### src/rtl/opn_inject_scheduler.sv
// Local injection scheduler: arbitrates tile producers onto one operand-network router
// port, issues each flit as a one-cycle req and re-issues it until the router acks.
module opn_inject_scheduler #(
   parameter int unsigned NUM_SRC   = 4,
   parameter int unsigned FLIT_W    = 64,
   parameter int unsigned AGE_LIMIT = 15
) (
   input  logic                        clk,
   input  logic                        rst_n,
   input  logic [NUM_SRC-1:0]          src_valid,
   input  logic [NUM_SRC*FLIT_W-1:0]   src_flit,
   input  logic [NUM_SRC-1:0]          src_high_pri,
   output logic [NUM_SRC-1:0]          src_ready,
   output logic                        inj_req_out,
   output logic [FLIT_W-1:0]           inj_flit_out,
   input  logic                        inj_ack_in,
   input  logic                        flush,
   output logic                        busy,
   output logic [15:0]                 retry_count,
   output logic [31:0]                 flit_count
);
   localparam int unsigned IDX_W = (NUM_SRC > 1) ? $clog2(NUM_SRC) : 1;
   localparam int unsigned AGE_W = 8;
   localparam logic [AGE_W-1:0] AGE_MAX  = AGE_W'(AGE_LIMIT);
   localparam logic [IDX_W-1:0] LAST_IDX = IDX_W'(NUM_SRC - 1);

   typedef enum logic [1:0] {IDLE = 2'd0, ISSUE = 2'd1, WAIT = 2'd2} state_t;

   state_t             state_q, state_d;
   logic [FLIT_W-1:0]  hold_q, hold_d;
   logic [IDX_W-1:0]   rr_ptr_q, rr_ptr_d;
   logic [AGE_W-1:0]   age_q [NUM_SRC];
   logic [AGE_W-1:0]   age_d [NUM_SRC];
   logic [15:0]        retry_q, retry_d;
   logic [31:0]        fcnt_q, fcnt_d;
   logic               grant;
   logic               win_found;
   logic [IDX_W-1:0]   win;
   logic [IDX_W-1:0]   idx_n;
   logic [NUM_SRC-1:0] cand;
   int unsigned        idx;

   // Winner: lowest-index aged source, else round-robin from rr_ptr within the active class.
   always_comb begin
      win_found = 1'b0;
      win       = '0;
      idx       = 0;
      idx_n     = '0;
      cand      = (|(src_valid & src_high_pri)) ? (src_valid & src_high_pri) : src_valid;
      for (int unsigned i = 0; i < NUM_SRC; i++) begin
         if (!win_found && src_valid[i] && (age_q[i] == AGE_MAX)) begin
            win_found = 1'b1;
            win       = IDX_W'(i);
         end
      end
      for (int unsigned k = 0; k < NUM_SRC; k++) begin
         idx = 32'(rr_ptr_q) + k;
         if (idx >= NUM_SRC) idx = idx - NUM_SRC;
         idx_n = IDX_W'(idx);
         if (!win_found && cand[idx_n]) begin
            win_found = 1'b1;
            win       = idx_n;
         end
      end
   end

   // Next-state, counters and hold register; flush overrides everything outside IDLE.
   always_comb begin
      state_d  = state_q;
      hold_d   = hold_q;
      rr_ptr_d = rr_ptr_q;
      retry_d  = retry_q;
      fcnt_d   = fcnt_q;
      grant    = 1'b0;
      unique case (state_q)
         IDLE:  grant = |src_valid;
         ISSUE: state_d = WAIT;
         WAIT: begin
            if (inj_ack_in) begin
               fcnt_d = fcnt_q + 32'd1;
               if (|src_valid) grant = 1'b1;
               else            state_d = IDLE;
            end else begin
               if (retry_q != 16'hFFFF) retry_d = retry_q + 16'd1;
               state_d = ISSUE;
            end
         end
         default: state_d = IDLE;
      endcase
      if (flush && (state_q != IDLE)) begin
         state_d = IDLE;
         grant   = 1'b0;
         fcnt_d  = fcnt_q;
         retry_d = retry_q;
      end
      if (grant) begin
         state_d  = ISSUE;
         hold_d   = src_flit[32'(win)*FLIT_W +: FLIT_W];
         rr_ptr_d = (win == LAST_IDX) ? '0 : win + IDX_W'(1);
      end else if (state_d == IDLE) begin
         hold_d = '0;
      end
   end

   // Per-source wait age, saturating; cleared when idle-valid drops or on grant.
   always_comb begin
      for (int unsigned i = 0; i < NUM_SRC; i++) begin
         if (!src_valid[i] || (grant && (win == IDX_W'(i)))) age_d[i] = '0;
         else if (age_q[i] == AGE_MAX)                       age_d[i] = age_q[i];
         else                                                age_d[i] = age_q[i] + AGE_W'(1);
      end
   end

   always_ff @(posedge clk or negedge rst_n) begin
      if (!rst_n) begin
         state_q  <= IDLE;
         hold_q   <= '0;
         rr_ptr_q <= '0;
         retry_q  <= '0;
         fcnt_q   <= '0;
         for (int unsigned i = 0; i < NUM_SRC; i++) age_q[i] <= '0;
      end else begin
         state_q  <= state_d;
         hold_q   <= hold_d;
         rr_ptr_q <= rr_ptr_d;
         retry_q  <= retry_d;
         fcnt_q   <= fcnt_d;
         for (int unsigned i = 0; i < NUM_SRC; i++) age_q[i] <= age_d[i];
      end
   end

   assign src_ready    = grant ? (NUM_SRC'(1) << win) : '0;
   assign inj_req_out  = (state_q == ISSUE) && !flush;
   assign inj_flit_out = hold_q;
   assign busy         = (state_q != IDLE);
   assign retry_count  = retry_q;
   assign flit_count   = fcnt_q;

endmodule

### config.mk
export PLATFORM = ihp-sg13g2
export DESIGN_NAME = opn_inject_scheduler
export DESIGN_NICKNAME = d
export VERILOG_FILES = /design/src/rtl/opn_inject_scheduler.sv
export SDC_FILE = /design/constraint.sdc
export NUM_CORES = 1
export LEC_CHECK = 0
export BUFFER_PORTS_ARGS = -buffer_cell sg13g2_buf_2
export CORE_MARGIN = 24
export CORE_UTILIZATION = 52
export CTS_BUF_LIST = sg13g2_buf_16
export CTS_CLUSTER_DIAMETER = 80
export DETAILED_ROUTE_END_ITERATION = 8
export GPL_TIMING_DRIVEN = 1
export PLACE_DENSITY_LB_ADDON = 0.08
export RECOVER_POWER = 50
export SYNTH_ARGS = -nofsm -noshare
export SYNTH_HDL_FRONTEND = slang
export SYNTH_SLANG_ARGS = --single-unit
### constraint.sdc
create_clock -name clk -period 2.1 [get_ports clk]
set_input_delay 0.105 -clock clk [delete_from_list [all_inputs] [get_ports clk]]
set_output_delay 0.105 -clock clk [all_outputs]
set_load 0.05 [all_outputs]
After elaboration in Yosys (flattened, before gate mapping). Index checks and enable logic that the tools add are counted. Widths: inputs -> output; s select.

Bits in registers: 148. Input bits: 268. Output and inout bits: 118. Logic and storage cells: 140.

Add/subtract/negate cells: 14. Magnitude comparators: 8. Eq/ne operators: 14. Shift operators: 2. Multiplexer cells: 48. Bitwise logic cells: 3. Reduce and logical (&&, ||, !) cells: 42.

Operators with widths (count): $shiftx 256x9->64 (1); $mux 64 (2); $mux 8 (8); $add 32x1->32 const B (1); $add 8x1->8 const B (4); $eq 8x4->1 const B (4); $mux 2 (15); $logic_and 1x1->1 (17); $add 16x1->16 const B (1); $ne 16x16->1 const B (1); $mux 1 (15); $logic_not 1->1 (12); $lt 2x3->1 const B (4); $ge 3x3->1 const B (3); $bmux 1 s2 (4); $mux 4 (2); $ne 2x2->1 const B (4); $reduce_or 4->1 (2); $sub 2x1->2 const B (4); $add 2x2->3 const B (2); $eq 2x2->1 const B (3); $logic_not 2->1 (3); $pmux 2 s3 (1); $and 4x4->4 (1); 11 further kinds (17).

Depth between registers and ports, before layout. Gate-level depths: netlist (run 1).

Word-level depth: 31. Gate-level depth with buffers: 15. Gate-level depth less buffers: 8.

Worst setup path after synthesis (run 1). OpenSTA, ideal clock, no wires.

Path kind: flip-flop to flip-flop. Start point: register age_q[0] in the netlist's numbering. End point: register age_q[2] in the netlist's numbering. Setup time: 0.122 ns. Data arrival time: 1.936 ns. Required time: 1.978 ns. Slack: 0.042 ns. Cell stages (with the launch flop): 12. Path buffers: 3. Period minus slack after synthesis: 2.058 ns. Path through: dfrbpq_1 buf_8 and4_1 buf_2 nand3_1 nand4_1 or3_1 a21o_1 buf_2 a221oi_1 nand2b_2 nor3_1.

Longest elaborated chain between the ends: 19. Elaborated cells between the ends (all ways): 26. Classes of those cells: 1 x add/sub; 3 x eq/ne; 11 x mux; 11 x reduce/logical.

RTL lines: start, declared (line 32) `logic [AGE_W-1:0] age_q [NUM_SRC];`; $eq 8x4->1 (line 51, 109); $logic_and 1x1->1 (line 51) `if (!win_found && src_valid[i] && (age_q[i] == AGE_MAX)) begin`; $mux 1 (line 51); $logic_not 1->1 (line 60) `if (!win_found && cand[idx_n]) begin`; $logic_and 1x1->1 (line 60); $mux 1 (line 60); $logic_not 1->1 (line 60); $logic_and 1x1->1 (line 60); [... 3 more ...]; $mux 1 (line 60); $logic_not 1->1 (line 60); $logic_and 1x1->1 (line 60); $mux 2 (line 60); $eq 2x2->1 (line 108) `if (!src_valid[i] || (grant && (win == IDX_W'(i)))) age_d[i] = '0;`; $logic_and 1x1->1 (line 108); $logic_or 1x1->1 (line 108); $ne 2x2->1 (no line) or $mux 8 (tied branches).

Parallel ways exist; a longest one is shown, timed or not. The select of a mux whose other input is x is not followed. A chain may end at the register's enable or synchronous reset.

Worst setup path in the final report (run 1).
Start point: register age_q[9] in the netlist's numbering. End point: register hold_q[42], in the netlist inj_flit_out[42].

Longest elaborated chain between the ends: 21. Elaborated cells between the ends (all ways): 26. Classes of those cells: 1 x eq/ne; 1 x shift; 12 x mux; 12 x reduce/logical.

RTL lines: $eq 8x4->1 * (line 51); $logic_and 1x1->1 * (line 51); $mux 1 (line 51); $logic_not 1->1 (line 51); $logic_and 1x1->1 (2 in series) (line 51); $mux 1 (line 51); $logic_not 1->1 (line 60); $logic_and 1x1->1 (line 60); [... 4 more ...]; $logic_not 1->1 (line 60); $logic_and 1x1->1 (line 60); $mux 1 (line 60); $logic_not 1->1 (line 60); $logic_and 1x1->1 (line 60); $mux 2 * (line 60); $shiftx 256x9->64 * (line 98) `hold_d = src_flit[32'(win)*FLIT_W +: FLIT_W];`; $mux 64 * (line 96) `if (grant) begin`; end signal, assigned (line 124) `hold_q <= hold_d;`; end, declared (line 30) `logic [FLIT_W-1:0] hold_q, hold_d;`.

Mark *: on every way between the ends. The rest lies on a longest branch, timed or not.

==> flow_summary.ini, run 1 <==
[floorplanning]
initial_core_util_pct = 53.6
core_area_um2 = 31000
io_pins = 386
taps = 0
chipHeight_um = 227
fp.dieW_um = 227
placementRows = 46
die_area_um2 = 51500

[timing]
worst_pin_slew_ns = 0.462
finalSetupViolations = 0
timing.final.crit_share_pct = 95.5
final_hold_viol_count = 0
layout_min_cycle_time_ns = 2.01
max_freq_mhz = 499
slew_headroom_pct = 81.6
drv_fanout = 1
fin_worst_skew_ns = 0.00666
timing.hold.ws_ns = 0.0251
slew_viol_final = 0

[clock_network]
clkLatencyLatePin_ns = 0.29
cts_tree = done
clock_sinks = 148
cts-root-buf = buf_16
htree_levels = 5
cts_buffers = 49
path_clk_slew_ns = 0.02
clockBufferDepth = 3

[cells_and_area]
design_area_um2 = 23000
antenna_cells = 0
final_cells = 1583
drive_gt1_share_pct = 26.8
final_common_cell = buf_2
mostFrequentLayoutCells = buf_2, buf_1, dfrbpq_1
nets = 1841
area_growth_pct = 37.9

[synthesis]
yosysTopAreaCellShare_pct = 43.6
ys_warn_count = 1
synth_cell_type_count = 35
yosysTopAreaCell = dfrbpq_1
synth.area.top_cells = dfrbpq_1, and4_1, a221oi_1, nand3_1, a21oi_1
syn_nets = 1321
avgSynthCellArea_um2 = 15.8
synth_area_um2 = 16600
yosysSeqAreaShare_pct = 43.6
syn_inst = 1053
synth_seq_cells = 148

[pwr]
p_leak_nw = 693
p_int_mw = 10.0
powerDensity_nw_per_um2 = 641
comb_power_share_pct = 34.7
p_clk_share_pct = 31.4
p_seq_share_pct = 34.0
p_sw_mw = 4.68
netSwitchingFraction_pct = 31.8
irDropWorstVdd_mv = 18.6

[global_route]
first_global_vias = 10300
grt_max_degree = 17
grt_pass1_wl_mm = 77.5
antenna_found_initial = 0
overflow = 0
track_usage_pct = 13.4

[flow_run]
drv_cap = 0

[routing]
drt-wirelength-per-cell_um = 33.9
num_vias = 10100
drt.antenna.violating_nets = 0
post_drt_via_cell_ratio = 6.40
drtIter0Drc = 633
finalWirelength_mm = 53.6
dr.pass1.iters = 5
drc = 0

[setup_path]
crit_path_start_kind = register
critPathRequiredTime_ns = 2.26
crit_type = register to register
critPathMaxFanout = 8
arrival_ns = 2.17
crit_path_end_kind = register

[hold_path]
holdCritPathClass = input pin to register

[status]
status = complete, but fails checks
violations = fanout limit

[place]
place_area_um2 = 20500
dp_hpwl_mm = 43.5
portBuffers = 385
place_inst = 1504
gp_congestion = 0.627
layer usage:
layer | global-route usage (%) | wire length (µm)
Metal4 | 0.962 | 3100
Metal5 | 0 | 26
Metal2 | 32.6 | 26200
Metal3 | 21.5 | 24300
synthesized netlist by cell type (all sizes together):
master and n:
a21o 8, nand2 37, mux2 1, nor2b 70, or4 2, a22oi 8
nand2b 76, and2 14, xor2 32, nand3 99, nor2 40, buf 110
a21oi 90, or2 1, xnor2 29, and3 6, or3 1, o21ai 77
and4 76, inv 19, nor3 11, dfrbpq 148, a221oi 69, nand3b 2
nor4 6, nand4 21
cell type report:
class | instances | area, µm²
Fill cell | 1431 | 8100
Sequential cell | 148 | 7250
Clock buffer | 49 | 2220
Inverter | 19 | 105
Multi-Input combinational cell | 776 | 8240
Clock inverter | 12 | 65.3
Timing Repair Buffer | 579 | 5070
what timing repair did:
action / 4_1_cts / 5_1_grt
pin swaps: 4 / 11
hold buffers: 2 / 1
endpoints found under the hold margin: 2 / 1
setup buffers: 6 / 9
setup endpoints to repair: 8 / 17
resized for setup: 4 / 21
state kept, by name, indices dropped and copies added, names as in the netlist:
| signal | count |
|---|---|
| flit_count | 32 |
| inj_flit_out | 64 |
| rr_ptr_q | 2 |
| state_q | 2 |
| retry_count | 16 |
| age_q | 32 |
kinds of logic (layout without fill, tap and decap cells):
kind of cell | after synthesis | after routing | share of synthesized area (%)
AND/OR/NAND/NOR | 462 | 462 | 27.6
AO/OA/AOI/OAI | 252 | 252 | 16.3
XOR/XNOR | 61 | 61 | 5.32
flip-flops | 148 | 148 | 43.6
multiplexers | 1 | 1 | 0.109
buffers and inverters | 129 | 659 | 7.09
critical path, cell delays in order (launching register included):
cell and delay [ns]:
dfrbpq_1 0.23, and4_2 0.24, nand4_1 0.19, buf_1 0.12
nand2_1 0.04, a21oi_1 0.09, a21oi_2 0.12, buf_8 0.12
buf_2 0.16, buf_2 0.16, buf_1 0.12, nand3_1 0.11
a21oi_1 0.10, nand2b_1 0.09
final timing paths:
path,depth (start not counted),slack [ns],startpoint,to
worst min register to register,1,0.28,flit_count[31],flit_count[31]
max in group asynchronous,4,1.18,rst_n,flit_count[2]
worst max register to register,13,0.09,age_q[9],inj_flit_out[42]
worst min-delay path,3,0.03,src_flit[114],inj_flit_out[50]
min in group asynchronous,2,0.39,rst_n,inj_flit_out[12]
worst max-delay path,13,0.09,age_q[9],inj_flit_out[42]
power groups by stage:
stage	Sequential [mW]	Combinational (mW)	Clock (mW)
floorplan	5.75	2.66	0
global placement	5.01	4.94	0
detailed placement	5.03	5.00	0
CTS	5.01	5.04	4.63
global route	5.05	5.48	4.78
finish	5.00	5.10	4.62
stage by stage:
step	TNS (ns)	setup slack [ns]	power, mW	utilization [%]
floorplan	0	0.0419	8.40	-
global placement	0	0.109	9.95	66.0
finish	0	0.0949	14.7	73.9
CTS	0	0.00203	14.7	73.7
global route	-0.0962	-0.0246	15.3	73.9
detailed placement	-0.00743	-0.00743	10.0	66.0
(Power assumes the default switching activity.)
==> run 2, diff against run 1 <==
Clock period 2.1 ns to 2.3 ns, I/O delays scaled along.
==> run 2 against run 1 <==
  * The run still ends with fanout limit unresolved
  * Total power shrank 9.9%
  * Cell area down 1.8%
  * Sequential share of layout area is 0.56 points higher
  * Critical path depth is 2 lower
  * Cell count down 1.4%
  * Critical path type unchanged
  * Critical endpoint is now inj_flit_out[2]
  * Largest cell class unchanged
==> flow_summary.ini, run 2 (same netlist as run 1, synthesis figures left out) <==
[status]
status = complete, but fails checks
violations = fanout limit

[timing]
finalSetupViolations = 0
timing.final.crit_share_pct = 94.0
fin_worst_skew_ns = 0.0135
worst_pin_slew_ns = 0.420
max_freq_mhz = 463
final_hold_viol_count = 0
final.setup.tns_ns = 0
timing.hold.ws_ns = 0.0321
rsz0062_at_grt = no
drv_fanout = 1
layout_min_cycle_time_ns = 2.16
slew_headroom_pct = 83.3
slew_viol_final = 0

[pwr]
p_leak_nw = 702
p_sw_mw = 4.22
p_int_mw = 9.04
p_clk_share_pct = 31.7
netSwitchingFraction_pct = 31.8
irDropWorstVdd_mv = 13.3
powerDensity_nw_per_um2 = 588
p_seq_share_pct = 34.5
comb_power_share_pct = 33.8

[cells_and_area]
multiInputGateArea_um2 = 8220
regArea_um2 = 7250
fillCellCount = 1466
mostFrequentLayoutCells = buf_2, buf_1, dfrbpq_1
nets = 1819
final_common_cell = buf_2
antenna_cells = 0
design_area_um2 = 22500
largest_reg_flops = 64
drive_gt1_share_pct = 24.2
final_core_util_pct = 72.6
area_growth_pct = 35.5

[hold_path]
hp-start = src_flit[95]
holdCritPathClass = input pin to register

[routing]
post_drt_via_cell_ratio = 6.52
num_vias = 10200
drtIter0Drc = 645
drt-wirelength-per-cell_um = 33.9
drc = 0
dr.pass1.iters = 4
finalWirelength_mm = 53.0
drt.antenna.violating_nets = 0

[clock_network]
clkLatencyLatePin_ns = 0.29
cts_buffers = 49
cts_tree = done
cts-root-buf = buf_16
clockBufferDepth = 3
htree_levels = 5
clock_sinks = 148
path_clk_slew_ns = 0.02

[floorplanning]
taps = 0
initial_core_util_pct = 53.6
core_area_um2 = 31000
fp.dieW_um = 227
die_area_um2 = 51500
chipHeight_um = 227
placementRows = 46
io_pins = 386

[place]
portBuffers = 385
dp_hpwl_mm = 43.2
gp_congestion = 0.622
place_area_um2 = 20300

[setup_path]
critPathMostFrequentCell = a221oi_1
crit_path_start_kind = register
cpPeakStageDelay_ns = 0.28
critPathMaxFanout = 8
crit_path_top_delay_cell = dfrbpq_1
crit_path_end_kind = register
cp-startpoint = rr_ptr_q[0]
worstPathCellList = nor2b_1, a22oi_1, a21o_1, a221oi_1, a21oi_2, a221oi_1, buf_4, buf_1, buf_1, a221oi_1, nand2b_1
arrival_ns = 2.32
critPathRequiredTime_ns = 2.46
worst_r2r_startpoint = rr_ptr_q[0]
crit_type = register to register

[global_route]
grt_pass1_wl_mm = 76.6
antenna_found_initial = 0
use_metal2_pct = 32.7
overflow = 0
grt_use_metal3_pct = 21.2
first_global_vias = 10300
use_metal4_pct = 0.715
grt_max_degree = 17
busiest_layer = Metal2
track_usage_pct = 13.3

[flow_run]
drv_cap = 0
==> run 2: cell types whose count changed in the layout (fill, tap and decap cells not counted), moves of 2 or more <==
| cell | delta |
|---|---|
| buf_2 | -31 |
| buf_1 | +22 |
| buf_8 | -7 |
| buf_4 | -4 |
| dlygate4sd3_1 | -2 |
==> run 2: critical path, delay by kind of cell (launching register included) <==
kind                   cells  cell delay, ns
AO/OA/AOI/OAI              6            0.99
buffers and inverters      3            0.54
flip-flops                 1            0.28
AND/OR/NAND/NOR            2            0.21
==> run 2: final timing paths <==
kind                                    end  slack [ns]  depth (start not counted)
max                         inj_flit_out[2]        0.14                         11
min                        inj_flit_out[31]        0.03                          3
max reg2reg                 inj_flit_out[2]        0.14                         11
min reg2reg                  flit_count[17]        0.29                          1
max in group asynchronous   retry_count[14]        1.35                          4
min in group asynchronous   inj_flit_out[4]        0.16                          1
==> run 2: power groups by stage <==
stage | Combinational (mW) | Clock [mW] | Sequential (mW)
floorplan | 2.43 | 0 | 5.25
global placement | 4.45 | 0 | 4.58
detailed placement | 4.48 | 0 | 4.59
CTS | 4.49 | 4.23 | 4.57
global route | 4.82 | 4.36 | 4.62
finish | 4.48 | 4.21 | 4.57
==> run 2: stage by stage <==
step	setup slack (ns)	std cells	total power, mW
after CTS	0.0254	1553	13.3
after global placement	0.149	1491	9.03
after floorplan	0.239	1053	7.67
after detailed placement	0.111	1491	9.07
final	0.138	1561	13.3
after global routing	0.00205	1561	13.8
==> run 2: layout make-up <==
cell class / instances / area share [%]
clock inverter: 12 / 0.290
timing repair buffer: 557 / 20.8
clock buffer: 49 / 9.86
inverter: 19 / 0.459
multi-input combinational: 776 / 36.4
sequential: 148 / 32.2
==> run 2: what timing repair did <==
| item | 4_1_cts | 5_1_grt |
|---|---|---|
| endpoints found under the hold margin | 1 | 0 |
| pin swaps | 0 | 5 |
| hold buffers | 1 | 0 |
| gates cloned | 0 | 0 |
| resized for setup | 1 | 8 |
| endpoints found under the setup margin | 1 | 21 |
| setup buffers | 0 | 8 |
==> run 2: layer usage <==
layer,up-vias,routed length (µm)
Metal1,4947,-
Metal2,4798,25900
Metal3,421,23800
Metal4,8,3140
Metal5,-,119
==> run 3, diff against run 2 <==
Settings changed: CAP_MARGIN set to 10, CORE_MARGIN 24 to 20, CORE_UTILIZATION 52 to 47.
Clock period 2.3 ns to 1.9 ns, I/O delays scaled along.
==> run 3 against run 2 <==
  * Sequential power is 22% higher
  * Die area is 1.1% higher
  * Via count is 3.7% higher
  * Clock power is 21% higher
  * Hold slack worse by 0.0087 ns
  * Critical endpoint is now age_q[11]
  * Cell area is 8.8% higher
  * The run ends with fanout limit, setup timing unresolved
  * Global-route usage is 0.42 points lower
  * Highest routed layer unchanged
  * Clock skew is 0.0035 ns lower
  * Register-to-register slack worse by 0.21 ns
  * Total power is 29% higher
  * Combinational power is 45% higher
  * Critical path type unchanged
==> flow_summary.ini, run 3 (same netlist as run 1, synthesis figures left out) <==
[routing]
drc = 0
drtIter0Drc = 687
wl_metal3_mm = 24.6
dr.pass1.iters = 5
drt.antenna.violating_nets = 0
wl_metal2_mm = 26.6
num_vias = 10500
finalWirelength_mm = 53.6
metal4_length_mm = 2.38
drt-wirelength-per-cell_um = 32.0
post_drt_via_cell_ratio = 6.30

[cells_and_area]
final_common_cell = buf_2
mostFrequentLayoutCells = buf_2, buf_1, dfrbpq_1
nets = 1933
final_cells = 1675
design_area_um2 = 24500
fillCellCount = 1690
largest_reg_flops = 64
antenna_cells = 0
drive_gt1_share_pct = 32.4
area_growth_pct = 47.4

[timing]
timing.hold.ws_ns = 0.0235
worst_slack_ns = -0.0695
drv_fanout = 1
rsz0062_at_grt = yes
finalSetupViolations = 2
slew_headroom_pct = 77.9
final.setup.tns_ns = -0.138
worst_pin_slew_ns = 0.555
slew_viol_final = 0
fin_worst_skew_ns = 0.00998
final_hold_viol_count = 0
max_freq_mhz = 508
timing.final.crit_share_pct = 104
layout_min_cycle_time_ns = 1.97

[setup_path]
crit_path_top_delay_cell = dfrbpq_2
critPathRequiredTime_ns = 2.06
critPathMaxFanout = 3
arrival_ns = 2.13
crit_family = buffers and inverters
crit_path_end_kind = register
critPathBufInv = 17
crit_path_start_kind = register
cpPeakStageDelay_ns = 0.19
crit_type = register to register
critPathMostFrequentCell = buf_1
worstPathCellList = buf_1, buf_1, buf_1, buf_1, buf_1, buf_1, buf_1, buf_1, buf_1, buf_1, buf_1, buf_1, buf_1, buf_1, buf_1, buf_1, nand4_1, buf_1, o21ai_1, nor2_1

[hold_path]
holdCritPathClass = input pin to register

[global_route]
overflow = 0
track_usage_pct = 12.9
grt_pass1_wl_mm = 76.4
antenna_found_initial = 0
first_global_vias = 10600
grt_max_degree = 17

[pwr]
powerDensity_nw_per_um2 = 699
p_int_mw = 11.8
p_sw_mw = 5.35
comb_power_share_pct = 37.8
p_clk_share_pct = 29.7
p_leak_nw = 844
irDropWorstVdd_mv = 21.1
netSwitchingFraction_pct = 31.2
p_seq_share_pct = 32.4

[floorplanning]
chipHeight_um = 228
io_pins = 386
fp.dieW_um = 228
placementRows = 49
initial_core_util_pct = 47.9
taps = 0
die_area_um2 = 52100
core_area_um2 = 34800

[clock_network]
cts_tree = done
htree_levels = 5
clkLatencyLatePin_ns = 0.29
clockBufferDepth = 3
cts-root-buf = buf_16
path_clk_slew_ns = 0.02
clock_sinks = 148
cts_buffers = 49

[status]
violations = fanout limit, setup timing
status = complete, but fails checks

[place]
place_inst = 1540
dp_hpwl_mm = 42.2
gp_congestion = 0.643
place_area_um2 = 21000
portBuffers = 385
preCtsSetupSlack_ns = -0.227

[flow_run]
drv_cap = 0
-- run 3: changes by cell type in the layout (fill, tap and decap cells not counted), sizes merged --
cell / previous run / this run
dlygate4sd3: 1 / 15
buf: 605 / 705
-- run 3: final cells by class --
cell class	instances	area, µm²	share of cell area (%)
clock buffer	49	2220	9.06
timing repair buffer	671	6520	26.6
multi-input combinational	776	8340	34.0
inverter	19	107	0.436
sequential	148	7280	29.7
clock inverter	12	65.3	0.266
-- run 3: worst reg2reg max path, delay by kind of cell, from the launching register on --
kind	cells	stage delay, ns
buf+inv	17	1.36
compound gates	1	0.10
flops	1	0.19
simple gates	2	0.18
-- run 3: per-stage QoR --
stage	util, %	power [mW]
floorplan	-	9.29
CTS	68.1	16.6
global placement	60.3	11.3
detailed placement	60.4	11.4
global route	70.6	17.8
finish	70.6	17.2
-- run 3: final timing paths --
check	to	cells after the start	from	slack, ns
hold / removal	inj_flit_out[2]	3	src_flit[66]	0.02
min in group asynchronous	inj_flit_out[47]	1	rst_n	0.24
hold reg to reg	flit_count[31]	1	flit_count[31]	0.28
setup / recovery	age_q[11]	20	age_q[10]	-0.07
max in group asynchronous	inj_flit_out[38]	4	rst_n	0.90
setup reg to reg	age_q[11]	20	age_q[10]	-0.07
-- run 3: power by group through the flow --
stage / logic [mW] / registers, mW / clock network, mW
global route: 6.93 / 5.61 / 5.27
global placement: 5.73 / 5.58 / 0
CTS: 5.94 / 5.55 / 5.12
floorplan: 2.94 / 6.35 / 0
detailed placement: 5.82 / 5.56 / 0
finish: 6.49 / 5.56 / 5.10
-- run 3: timing repair --
item,CTS,global route
hold buffers,15,0
pin swaps,10,53
setup buffers,11,50
setup endpoints to repair,70,96
gates resized for setup,21,105
hold endpoints to repair,15,0
-- run 3: layer usage --
metal	up-vias	GRT usage, %	share of wire (%)
Metal1	5173	-	-
Metal2	5005	30.9	50
Metal3	368	21.5	46
Metal4	2	0.288	4.4
Metal5	-	0	0.0093
